$ cat src/rtl/pp_reduction_sequencer.sv
// Folds a stream of partial products through one external 5:2 tree, feeding S/H back as operands 0/1.
// Optional PPR_PERF_CNT_EN adds saturating stall/pass counters.
module pp_reduction_sequencer #(
    parameter int W       = 44,
    parameter int NPP_MAX = 16,
    parameter int CW      = 5
) (
    input  logic          clk,
    input  logic          rst,
    input  logic          req_valid,
    output logic          req_ready,
    input  logic [CW-1:0] req_npp,
    input  logic          pp_in_valid,
    output logic          pp_in_ready,
    input  logic [W-1:0]  pp_in_data,
    output logic [W-1:0]  tree_d0,
    output logic [W-1:0]  tree_d1,
    output logic [W-1:0]  tree_d2,
    output logic [W-1:0]  tree_d3,
    output logic [W-1:0]  tree_d4,
    input  logic [W-1:0]  tree_s,
    input  logic [W-1:0]  tree_h,
    output logic          res_valid,
    input  logic          res_ready,
    output logic [W-1:0]  res_s,
    output logic [W-1:0]  res_h
`ifdef PPR_PERF_CNT_EN
   ,output logic [15:0]   perf_stall,
    output logic [15:0]   perf_pass
`endif
);

    typedef enum logic [1:0] {IDLE, LOAD, REDUCE, OUT} state_t;

    state_t               state, state_n;
    logic [4:0][W-1:0]    opnd;
    logic [CW-1:0]        rem;
    logic [CW-1:0]        need;
    logic [CW-1:0]        npp_clamp;
    logic [2:0]           slot;
    logic [2:0]           wr_idx;
    logic                 first;
    logic                 pp_fire;
    logic                 last_pass;

    assign tree_d0 = opnd[0];
    assign tree_d1 = opnd[1];
    assign tree_d2 = opnd[2];
    assign tree_d3 = opnd[3];
    assign tree_d4 = opnd[4];

    // First pass takes five fresh operands; later passes lose two slots to the fed-back S/H.
    always_comb begin
        need = '0;
        if (first) need = (rem < CW'(5)) ? rem : CW'(5);
        else       need = (rem < CW'(3)) ? rem : CW'(3);
    end

    assign npp_clamp = (req_npp > CW'(NPP_MAX)) ? CW'(NPP_MAX) : req_npp;
    assign wr_idx    = first ? slot : slot + 3'd2;
    assign pp_fire   = pp_in_valid & pp_in_ready;
    assign last_pass = (rem == need);

    always_ff @(posedge clk or posedge rst) begin
        if (rst) state <= IDLE;
        else     state <= state_n;
    end

    always_comb begin
        state_n     = state;
        req_ready   = 1'b0;
        pp_in_ready = 1'b0;
        res_valid   = 1'b0;
        case (state)
            IDLE: begin
                req_ready = 1'b1;
                if (req_valid) state_n = (req_npp == '0) ? OUT : LOAD;
            end
            LOAD: begin
                pp_in_ready = (CW'(slot) < need);
                if (pp_in_valid && pp_in_ready && (CW'(slot) + CW'(1) == need))
                    state_n = REDUCE;
            end
            REDUCE: state_n = last_pass ? OUT : LOAD;
            OUT: begin
                res_valid = 1'b1;
                if (res_ready) state_n = IDLE;
            end
            default: state_n = IDLE;
        endcase
    end

    always_ff @(posedge clk or posedge rst) begin
        if (rst) begin
            opnd  <= '0;
            rem   <= '0;
            slot  <= '0;
            first <= 1'b0;
            res_s <= '0;
            res_h <= '0;
        end else begin
            case (state)
                IDLE: if (req_valid) begin
                    rem   <= npp_clamp;
                    first <= 1'b1;
                    slot  <= '0;
                    opnd  <= '0;
                    if (req_npp == '0) begin
                        res_s <= '0;
                        res_h <= '0;
                    end
                end
                LOAD: if (pp_fire) begin
                    slot <= slot + 3'd1;
                    case (wr_idx)
                        3'd0:    opnd[0] <= pp_in_data;
                        3'd1:    opnd[1] <= pp_in_data;
                        3'd2:    opnd[2] <= pp_in_data;
                        3'd3:    opnd[3] <= pp_in_data;
                        3'd4:    opnd[4] <= pp_in_data;
                        default: ;
                    endcase
                end
                REDUCE: begin
                    // Operands 0/1 double as the running accumulator.
                    opnd[0] <= tree_s;
                    opnd[1] <= tree_h;
                    opnd[2] <= '0;
                    opnd[3] <= '0;
                    opnd[4] <= '0;
                    rem     <= rem - need;
                    first   <= 1'b0;
                    slot    <= '0;
                    if (last_pass) begin
                        res_s <= tree_s;
                        res_h <= tree_h;
                    end
                end
                default: ;
            endcase
        end
    end

`ifdef PPR_PERF_CNT_EN
    always_ff @(posedge clk or posedge rst) begin
        if (rst) begin
            perf_stall <= '0;
            perf_pass  <= '0;
        end else begin
            if (state == LOAD && pp_in_ready && !pp_in_valid && perf_stall != 16'hFFFF)
                perf_stall <= perf_stall + 16'd1;
            if (state == REDUCE && perf_pass != 16'hFFFF)
                perf_pass <= perf_pass + 16'd1;
        end
    end
`endif

endmodule

$ cat config.mk
export PLATFORM = asap7
export DESIGN_NAME = pp_reduction_sequencer
export DESIGN_NICKNAME = d
export VERILOG_FILES = /design/src/rtl/pp_reduction_sequencer.sv
export SDC_FILE = /design/constraint.sdc
export NUM_CORES = 1
export LEC_CHECK = 0
export BUFFER_PORTS_ARGS = -buffer_cell BUFx2_ASAP7_75t_R
export CAP_MARGIN = 20
export CORE_AREA = 1.2 1.2 26.6 26.8
export CORNER = TC
export DETAILED_ROUTE_END_ITERATION = 16
export DIE_AREA = 0 0 27.8 28
export SETUP_SLACK_MARGIN = 2.0
export SLEW_MARGIN = 20
export SYNTH_ARGS = -nofsm -noshare
export SYNTH_HDL_FRONTEND = slang
export SYNTH_SLANG_ARGS = --single-unit
$ cat constraint.sdc
# times in ps, capacitances in fF
create_clock -name clk -period 2280 [get_ports clk]
set_clock_uncertainty 15 [all_clocks]
set_input_delay 228 -clock clk [delete_from_list [all_inputs] [get_ports clk]]
set_output_delay 228 -clock clk [all_outputs]
set_load 3 [all_outputs]
* Word-level counts from Yosys, hierarchy flattened
Cells that the tools add are included.
** Word-level totals
- Flip-flop bits (word level) :: 319
- Input bits :: 142
- Logic and storage cells :: 91
** Cells by class
- $add $sub $neg :: 4
- Magnitude comparators :: 4
- Equal/unequal tests :: 20
- Multiplexer cells :: 35
- Bitwise operators :: 1
- Reductions and logical operators :: 16
** Operators with widths (count)
- one-hot mux 220 bit (3 select lines) :: 1
- 2-to-1 mux 220 bit :: 2
- 2-to-1 mux 44 bit :: 9
- one-hot mux 44 bit (2 select lines) :: 2
- 2-to-1 mux 5 bit :: 5
- AND reduction 4 bit :: 6
- inequality test 2 bit, second input constant :: 6
- 2-to-1 mux 2 bit :: 5
- inequality test 2 x 1 -> 1 bit, second input constant :: 5
- one-hot mux 5 bit (2 select lines) :: 1
- 2-to-1 mux 3 bit :: 3
- one-hot mux 3 bit (3 select lines) :: 1
- one-hot mux 2 bit (4 select lines) :: 1
- == test 3 x 2 -> 1 bit, second input constant :: 2
- AND reduction 3 bit :: 2
- == test 4 x 5 -> 1 bit :: 1
- == test 5 bit :: 1
- > comparator 5 bit, second input constant :: 1
- zero test 5 bit :: 1
- less-than comparator 3 x 5 -> 1 bit :: 1
- less-than comparator 5 x 2 -> 1 bit, second input constant :: 1
- less-than comparator 5 x 3 -> 1 bit, second input constant :: 1
- subtractor 5 bit :: 1
- adder 3 x 1 -> 4 bit, second input constant :: 1
- other kinds (15) :: 20

* Longest topological paths before layout
Gate-level depths: netlist of run 1.
- Depth after elaboration :: 8
- Gate-level depth with buffers :: 10
- Depth with buffers taken out :: 6

* Worst setup path before layout of run 1
No wires, ideal clock.
- Kind :: reg2out
- Start point :: register state[1]
- End point :: output port pp_in_ready
- Arrival time :: 242.2 ps
- Data required time :: 2037.0 ps
- Setup slack :: 1794.8 ps
- Stages on the path, launching flop included :: 6
- Cell sequence :: DFFASRHQNx1 BUFx2 AND2x2 BUFx2 BUFx2 OA211x2
** On the way
- Word-level cells in the longest chain between the ends :: 2
** Ends and longest elaborated chain
- from (decl) :: line 35 : state_t state, state_n;
- from (signal assigned) :: line 66 : else state <= state_n;
- == test 2 x 1 -> 1 bit :: line 74 : case (state)
- 2-to-1 mux 1 bit :: line 74
- to (decl) :: line 14 : output logic pp_in_ready,
Every way passes these cells.

* Final worst setup path of run 1
- Start point :: register state[0]
- End point :: output port pp_in_ready
Same word-level chain as after synthesis.

==> results of run 1 <==
-- worst register-to-register path: stages (launching register included) --
cell,delay [ps]
DFFASRHQNx1,97
AO31x2,58
OA21x2,35
XNOR2x1,25
AO31x2,27
BUFx3,77
BUFx3,99
AO221x1,102
OA21x2,22
-- synth_stat cells, types with 3 or more instances --
library cell	number	area [sq um]
INVx1	324	14.2
DFFASRHQNx1	319	121
AO21x1	273	23.9
BUFx2	140	10.2
AND3x1	139	12.2
OA21x2	103	10.5
AO221x1	92	13.4
AND2x2	52	4.55
NAND2x1	52	4.55
OA211x2	47	5.48
OA22x2	45	6.56
AND5x1	44	5.13
BUFx3	19	1.66
OR3x1	11	0.962
XNOR2x2	8	1.28
AOI21x1	7	0.816
BUFx6f	6	0.875
OAI21x1	4	0.467
OR2x2	4	0.350
AO21x2	3	0.306
NOR2x1	3	0.262
OAI22x1	3	0.437
-- routing by layer --
| layer | track usage [%] | routed length [um] | part of all wire, % | vias up |
|---|---|---|---|---|
| M1 | - | - | - | 6812 |
| M2 | 28.1 | 2920 | 39 | 11200 |
| M3 | 20.5 | 3360 | 44 | 1702 |
| M4 | 4.00 | 1020 | 13 | 285 |
| M5 | 2.38 | 276 | 3.6 | 2 |
| M6 | 0 | 0 | 0 | 0 |
| M7 | 0 | 0 | 0 | - |
-- sequential cells by signal, summed over array words and instances (netlist names), 5 cells and up --
| signal | cells |
|---|---|
| rem | 5 |
| res_h | 44 |
| res_s | 44 |
| tree_d0 | 44 |
| tree_d1 | 44 |
| tree_d2 | 44 |
| tree_d3 | 44 |
| tree_d4 | 44 |
-- final timing paths --
kind | endpoint | slack [ps] | cells after the start
worst max-delay path | pp_in_ready | 1624 | 4
max in group asynchronous | tree_d4[2] | 1864 | 4
worst min register to register | res_s[8] | 54 | 2
worst max register to register | tree_d4[14] | 1699 | 8
worst min-delay path | res_s[8] | 54 | 2
min in group asynchronous | tree_d2[17] | 142 | 2
-- logic make-up (layout without fill, tap and decap cells) --
family | count (synthesis) | after routing | synth area share [%]
other | 1 | 319 | 0.0181
and+or+nand+nor | 311 | 311 | 11.9
DFF | 319 | 319 | 50.1
AOI/OAI and AO/OA | 584 | 584 | 26.2
xor gates and xnor gates | 10 | 10 | 0.676
buffers and inverters | 490 | 835 | 11.2
-- report_power, final --
group | total, uW | switching (uW) | internal [uW]
sequential | 294 | 33.0 | 260
combinational | 610 | 351 | 259
clock | 122 | 59.0 | 63.0
total | 1030 | 443 | 583
-- metrics by stage --
step,std cells,hold slack (ps),setup WS [ps],utilization [%],instance area [sq um]
CTS,2608,54.8,1612,45.4,292
finish,2614,54.3,1624,45.8,294
global route,2614,56.0,1602,45.8,294
floorplan,2033,57.5,1152,-,255
global placement,2575,55.3,1592,44.3,285
detailed placement,2577,54.5,1648,44.3,285
-- cell type report --
| type | instances | area (sq um) | area share [%] |
|---|---|---|---|
| flip-flops and latches | 319 | 121 | 41.1 |
| clock inverters | 4 | 0.306 | 0.104 |
| repair buffers | 480 | 37.6 | 12.8 |
| well taps | 236 | 6.88 | 2.34 |
| tie cells | 319 | 14.0 | 4.74 |
| inverters | 324 | 14.3 | 4.84 |
| clock buffers | 27 | 6.84 | 2.32 |
| multi-input cells | 905 | 93.5 | 31.8 |
==> reports/metrics.cfg, run 1 <==
[die]
die-area_sq_um = 778
fp.dieW_um = 27.8
initial_utilization_pct = 37.6
rows = 94
ios = 453
core_area_sq_um = 643
die_height_um = 28

[critical_path]
crit_start = state[0]
critPathBufInv = 2
cp-start-kind = flip-flop
arrival_ps = 413
path_delay_family = flip-flops
critical-path-max-stage-delay_ps = 95
critPathKind = flip-flop to primary output
r2r-start = first
cp_cell_sequence = INVx4, AND2x2, OA211x2, BUFx2
crit_fanout = 77
end_kind = primary output
slowest_stage = DFFASRHQNx1
critPathRequiredTime_ps = 2037

[clock_tree]
cts-buffers-inserted = 19
cts_tree = done
holdBufCountCts = 0
path_clk_slew_ps = 17
post-cts-setup-buffers = 0
cts-root-buf = BUFx8
ctsResizeCount = 0
clockBufferDepth = 3
ctsHtreeMaxLevel = 1
cts.sinks = 319
clk_latency_ps = 89

[logic_synthesis]
async_flop_share_pct = 100
ys.warnings.count = 1
synth_ff_type = DFFASRHQNx1
synth_area_sq_um = 242
ys_ff_latch = 319
yosysSeqAreaShare_pct = 50.1
synth.avg_cell_area_sq_um = 0.141
synth_cell_types = 32
syn_inst = 1715

[sta]
final_max_slew_viol_count = 0
rsz0062_at_grt = false
setup_viol = 0
slew_headroom_pct = 27.8
worst-slew-pin-transition_ps = 231
finalHoldViolCount = 0
fin_crit_sh_pct = 28.8
tns_ps = 0
fin_crit_ps = 656
fmax_ghz = 1.52

[route]
finalWirelength_mm = 7.58
dr.pass1.iters = 4
vias_per_cell = 7.64
vias = 20000
routedWlPerCell_um = 2.90
drc = 0
drt_iter0_markers = 730
ant_nets = 0

[global_routing]
grt_usage_pct = 11.1
gr-total-overflow = 0
grt_pass1_wl_mm = 10.9
grt_max_degree = 140
grt_pass1_vias = 17400

[finish]
fin_nets = 2510
area_growth_pct = 21.9
final_common_cell = BUFx2
mostFrequentLayoutCells = BUFx2 (455), INVx1 (322), DFFASRHQNx1 (319), TIEHIx1 (319), AO21x1 (271)
diodes = 0
drive_above_1_share_pct = 32.8
fillers = 3404

[worst_hold_path]
hold_path.class = flip-flop to flip-flop
hold_path.startpoint = res_s[8]

[power_and_ir_drop]
p_leak_uw = 0.210
max-vdd-ir-drop_v = 0.00140
power_density_nw_per_um2 = 3490
totalPowerFinal_uw = 1030

[placement]
dpl.hpwl_mm = 5.26
portBuffers = 452
gp_congestion = 0.573

[job]
drv_cap = 0

[outcome]
status = completed

Note: power is estimated with default switching activity, not from simulation.
==> run 2, diff against run 1 <==
- clock period: 2280 -> 627 ps (I/O delays scaled with it)
==> run 2 against run 1 <==
The run now ends with max-slew violations unresolved; global-route usage rose by 0.11 points; critical path depth grew 3; utilization is 1.3 points higher; total power grew to 3.7 times the previous value; sequential power grew to 3.6 times the previous value; cell count up 4.8%; largest cell class unchanged.
==> reports/metrics.cfg, run 2 (synthesis results as in run 1) <==
[sta]
worst-slew-pin-transition_ps = 334  ; was 231 ps
rsz0062_at_grt = false  ; unchanged
setup_viol = 0  ; unchanged
fin_crit_ps = 523
tns_ps = 0  ; unchanged
slew_headroom_pct = -4.24  ; was 27.8%
fmax_ghz = 1.91
final_max_slew_viol_count = 32  ; was 0
fin_crit_sh_pct = 83.3
finalHoldViolCount = 0  ; unchanged

[global_routing]
grt_usage_pct = 11.2  ; was 11.1%
gr-total-overflow = 0  ; unchanged
grt_pass1_vias = 18000  ; was 17400
grt_max_degree = 183  ; was 140
grt_pass1_wl_mm = 11.1  ; was 10.9 mm

[critical_path]
crit_fanout = 75  ; was 77
critPathRequiredTime_ps = 681  ; was 2037 ps
crit_start = first  ; was state[0]
ff2ff_path_depth = 7  ; was 8
end_kind = flip-flop  ; was primary output
critPathKind = flip-flop to flip-flop  ; was flip-flop to primary output
arrival_ps = 577  ; was 413 ps
r2r_slack_ps = 104  ; was 1699 ps
cp-start-kind = flip-flop  ; unchanged
r2r-start = first  ; unchanged
worst_r2r_endpoint = tree_d4[18]  ; was tree_d4[14]

[job]
drv_cap = 0  ; unchanged

[power_and_ir_drop]
max-vdd-ir-drop_v = 0.00505  ; was 0.00140 V
totalPowerFinal_uw = 3760  ; was 1030 uW
p_leak_uw = 0.217  ; was 0.210 uW
power_density_nw_per_um2 = 12400  ; was 3490 nW/um^2

[die]
initial_utilization_pct = 37.6  ; unchanged
die-area_sq_um = 778  ; unchanged
die_height_um = 28  ; unchanged
fp.dieW_um = 27.8  ; unchanged
core_area_sq_um = 643  ; unchanged
ios = 453  ; unchanged
rows = 94  ; unchanged

[placement]
gp_congestion = 0.562  ; was 0.573
postPlaceCellArea_sq_um = 285  ; about the same
portBuffers = 452  ; unchanged
dpl.hpwl_mm = 5.26  ; about the same

[route]
drc = 0  ; unchanged
ant_nets = 0  ; unchanged
routedWlPerCell_um = 2.78  ; was 2.90 um
dr_wl_m4_mm = 1.02  ; unchanged
vias_per_cell = 7.50  ; was 7.64
finalWirelength_mm = 7.61  ; was 7.58 mm
dr.pass1.iters = 6  ; was 4
vias = 20600  ; was 20000
wl_m2_mm = 2.91  ; was 2.92 mm
drt_iter0_markers = 595  ; was 730
wl_m3_mm = 3.37  ; was 3.36 mm

[clock_tree]
cts.sinks = 319  ; unchanged
ctsHtreeMaxLevel = 1  ; unchanged
cts-root-buf = BUFx8  ; unchanged
path_clk_slew_ps = 18  ; was 17 ps
holdBufCountCts = 121  ; was 0
clockBufferDepth = 3  ; unchanged
clk_latency_ps = 93  ; was 89 ps
cts_tree = done  ; unchanged
post-cts-setup-buffers = 0  ; unchanged
cts-buffers-inserted = 20  ; was 19
ctsResizeCount = 0  ; unchanged

[finish]
mostFrequentLayoutCells = BUFx2 (577), INVx1 (322), DFFASRHQNx1 (319), TIEHIx1 (319), AO21x1 (271)  ; was BUFx2 (455), INVx1 (322), DFFASRHQNx1 (319), TIEHIx1 (319), AO21x1 (271)
final_common_cell = BUFx2  ; unchanged
fillers = 3363  ; was 3404
fin_nets = 2632  ; was 2510
fin_area_sq_um = 303  ; was 294 sq um
diodes = 0  ; unchanged
drive_above_1_share_pct = 36.2  ; was 32.8%
area_growth_pct = 25.5  ; was 21.9%

[worst_hold_path]
hold_path.class = input port to flip-flop  ; was flip-flop to flip-flop
whs_path_depth = 3  ; was 2
min_to = tree_d3[4]  ; was res_s[8]
hold_path.startpoint = pp_in_data[4]  ; was res_s[8]

[outcome]
failed_checks = max-slew violations
status = finished, violations left  ; was completed

==> run 2: where the power goes <==
part | total, uW | internal, uW | switching (uW) | leakage [uW]
Combinational | 2210 | 932 | 1270 | 0.154
Sequential | 1070 | 947 | 118 | 0.0506
Clock | 490 | 269 | 221 | 0.0127
Total | 3760 | 2150 | 1610 | 0.217
==> run 2: worst max path at each step <==
stage                     slack [ps]  cells after the start     endpoint
after global routing              89                      7  tree_d1[14]
after global placement           126                      7  tree_d1[14]
final                            104                      7  tree_d4[18]
after CTS                        112                      7  tree_d2[13]
after floorplan                  115                      1        first
after detailed placement         114                      7  tree_d4[18]
==> run 2: critical path, cell delays in order (launching register included) <==
cell         delay (ps)
DFFASRHQNx1          95
AO31x2               57
OA21x2               34
XNOR2x1              25
AO31x2               75
BUFx3                97
AO221x1              53
OA21x2               24
==> run 2: through the flow <==
step | setup WS (ps) | hold WS (ps) | util (%) | std cells
6_report | 104 | 1.88 | 47.1 | 2739
5_1_grt | 88.6 | 0.0479 | 47.1 | 2739
4_1_cts | 112 | 0.360 | 47.1 | 2738
3_5_place_dp | 114 | 54.5 | 44.4 | 2582
3_3_place_gp | 126 | 54.7 | 44.4 | 2582
2_1_floorplan | 115 | 55.7 | - | 2033
==> run 2: cell type report <==
class	instances	area, sq um	area share, %
clock buffer	33	8.11	2.68
inverter	324	14.3	4.73
tap	236	6.88	2.27
clock inverter	2	0.219	0.0722
timing repair buffer	601	45.0	14.9
sequential	319	121	39.9
tie	319	14.0	4.61
multi-input combinational	905	93.5	30.9
==> run 2: metal layers <==
layer  vias up  share of wire [%]  track usage, %
M4         299                 13            4.33
M5           0                4.1            2.48
M1        7057                  -               -
M6           0                  0               0
M3        1699                 44            20.5
M2       11500                 38            28.2
M7           -                  0               0
==> run 3, diff against run 2 <==
- clock period: 627 -> 500 ps (I/O delays scaled with it)
==> run 3 against run 2 <==
The flow now finishes without violations; count of clock-buffer cells in the layout shrank 7; hold slack gained 2.3 ps; largest power group unchanged; sequential power grew 24%; design area grew 3.0%; global-route usage grew 0.082 points; sequential share of layout area shrank 1.2 points; die area is the same.
==> reports/metrics.cfg, run 3 (synthesis results as in run 1) <==
[finish]
multi_input_area_sq_um = 93.5  ; unchanged
diodes = 0  ; unchanged
final_cells = 2871  ; was 2739
final_common_cell = BUFx2  ; unchanged
drive_above_1_share_pct = 39.4  ; was 36.2%
fin_nets = 2765  ; was 2632
fillers = 3400  ; was 3363
regArea_sq_um = 121  ; unchanged
fin_area_sq_um = 312  ; was 303 sq um
area_growth_pct = 29.3  ; was 25.5%
mostFrequentLayoutCells = BUFx2 (699), INVx1 (322), DFFASRHQNx1 (319), TIEHIx1 (319), AO21x1 (271)  ; was BUFx2 (577), INVx1 (322), DFFASRHQNx1 (319), TIEHIx1 (319), AO21x1 (271)

[route]
drc = 0  ; unchanged
drt_iter0_markers = 671  ; was 595
vias = 20900  ; was 20600
finalWirelength_mm = 7.67  ; was 7.61 mm
dr.pass1.iters = 5  ; was 6
vias_per_cell = 7.27  ; was 7.50
routedWlPerCell_um = 2.67  ; was 2.78 um
ant_nets = 0  ; unchanged

[global_routing]
grt.m4_usage_pct = 3.97  ; was 4.33%
grt_pass1_wl_mm = 11.2  ; was 11.1 mm
grt.m2_usage_pct = 28.3  ; was 28.2%
grt_pass1_vias = 18500  ; was 18000
grt_usage_pct = 11.3  ; was 11.2%
grt_max_degree = 184  ; was 183
m3_usage_pct = 21.1  ; was 20.5%
gr-total-overflow = 0  ; unchanged
busiest_layer = M2  ; unchanged

[sta]
worst-slew-pin-transition_ps = 265  ; was 334 ps
fin_crit_sh_pct = 92.8
fin_crit_ps = 464
rsz0062_at_grt = false  ; unchanged
fmax_ghz = 2.15
finalHoldViolCount = 0  ; unchanged
final_max_slew_viol_count = 0  ; was 32
fin_hold_ws_ps = 4.17  ; was 1.88 ps
tns_ps = 0  ; unchanged
setup_viol = 0  ; unchanged
slew_headroom_pct = 17.3  ; was -4.24%

[job]
drv_cap = 0  ; unchanged

[critical_path]
arrival_ps = 399  ; was 577 ps
critPathRequiredTime_ps = 435  ; was 681 ps
crit_fanout = 183  ; was 75
cp-start-kind = flip-flop  ; unchanged
critPathKind = flip-flop to primary output  ; was flip-flop to flip-flop
end_kind = primary output  ; was flip-flop

[die]
rows = 94  ; unchanged
initial_utilization_pct = 37.6  ; unchanged
die_height_um = 28  ; unchanged
core_area_sq_um = 643  ; unchanged
die-area_sq_um = 778  ; unchanged
ios = 453  ; unchanged
fp.dieW_um = 27.8  ; unchanged

[placement]
placedCellCount = 2590  ; was 2582
dpl.hpwl_mm = 5.28  ; was 5.26 mm
postPlaceCellArea_sq_um = 286  ; was 285 sq um
portBuffers = 452  ; unchanged
gp_congestion = 0.566  ; was 0.562

[clock_tree]
cts-root-buf = BUFx8  ; unchanged
path_clk_slew_ps = 17  ; was 18 ps
ctsResizeCount = 0  ; unchanged
cts_tree = done  ; unchanged
ctsHtreeMaxLevel = 1  ; unchanged
clk_latency_ps = 95  ; was 93 ps
cts-buffers-inserted = 20  ; unchanged
clockBufferDepth = 3  ; unchanged
post-cts-setup-buffers = 0  ; unchanged
cts.sinks = 319  ; unchanged

[power_and_ir_drop]
power_density_nw_per_um2 = 15100  ; was 12400 nW/um^2
p_leak_uw = 0.226  ; was 0.217 uW
max-vdd-ir-drop_v = 0.00604  ; was 0.00505 V

[outcome]
status = completed  ; was finished, violations left

[worst_hold_path]
hold_path.class = input port to flip-flop  ; unchanged

-- run 3: layout make-up --
class,count,area share (%)
tie,319,4.47
multi-input combinational,905,30.0
inverter,324,4.59
tap,236,2.20
clock buffer,26,2.33
timing repair buffer,734,17.5
sequential,319,38.7
clock inverter,8,0.224
-- run 3: final timing paths --
kind / from / slack (ps) / endpoint / depth (start not counted)
min in group asynchronous: rst / 14 / tree_d4[18] / 5
max in group asynchronous: rst / 298 / tree_d1[5] / 6
hold / removal: tree_h[31] / 4 / tree_d1[31] / 4
hold reg to reg: res_s[41] / 54 / res_s[41] / 2
setup / recovery: state[0] / 36 / pp_in_ready / 5
setup reg to reg: rem[4] / 48 / tree_d1[25] / 7
-- run 3: critical path, cell delays in order, from the launching register on --
cell and delay, ps:
DFFASRHQNx1 98, INVx4 21, BUFx10 37, AND2x2 57
OA211x2 41, BUFx2 27
-- run 3: report_power, final --
| part | switching (uW) | internal, uW |
|---|---|---|
| registers | 144 | 1190 |
| logic | 1610 | 1190 |
| clock network | 284 | 314 |
-- run 3: per-layer routing --
| metal | up-vias | wire (um) | part of all wire [%] |
|---|---|---|---|
| M3 | 1767 | 3430 | 45 |
| M2 | 11500 | 2910 | 38 |
| M6 | 0 | 7 | 0.091 |
| M5 | 2 | 281 | 3.7 |
| M4 | 316 | 1040 | 14 |
| M1 | 7324 | - | - |
| M7 | - | 0 | 0 |
-- run 3: timing repair --
action | in CTS | in global routing
endpoints found under the hold margin | 392 | 7
setup endpoints to repair | 0 | 0
hold buffers | 240 | 7
-- run 3: stage by stage --
stage	setup WS (ps)	utilization [%]	power [uW]
after global placement	72.9	44.5	4090
after floorplan	150	-	3520
after CTS	36.0	48.5	4740
after global routing	19.8	48.6	4900
after detailed placement	66.0	44.5	4110
final	35.8	48.6	4730
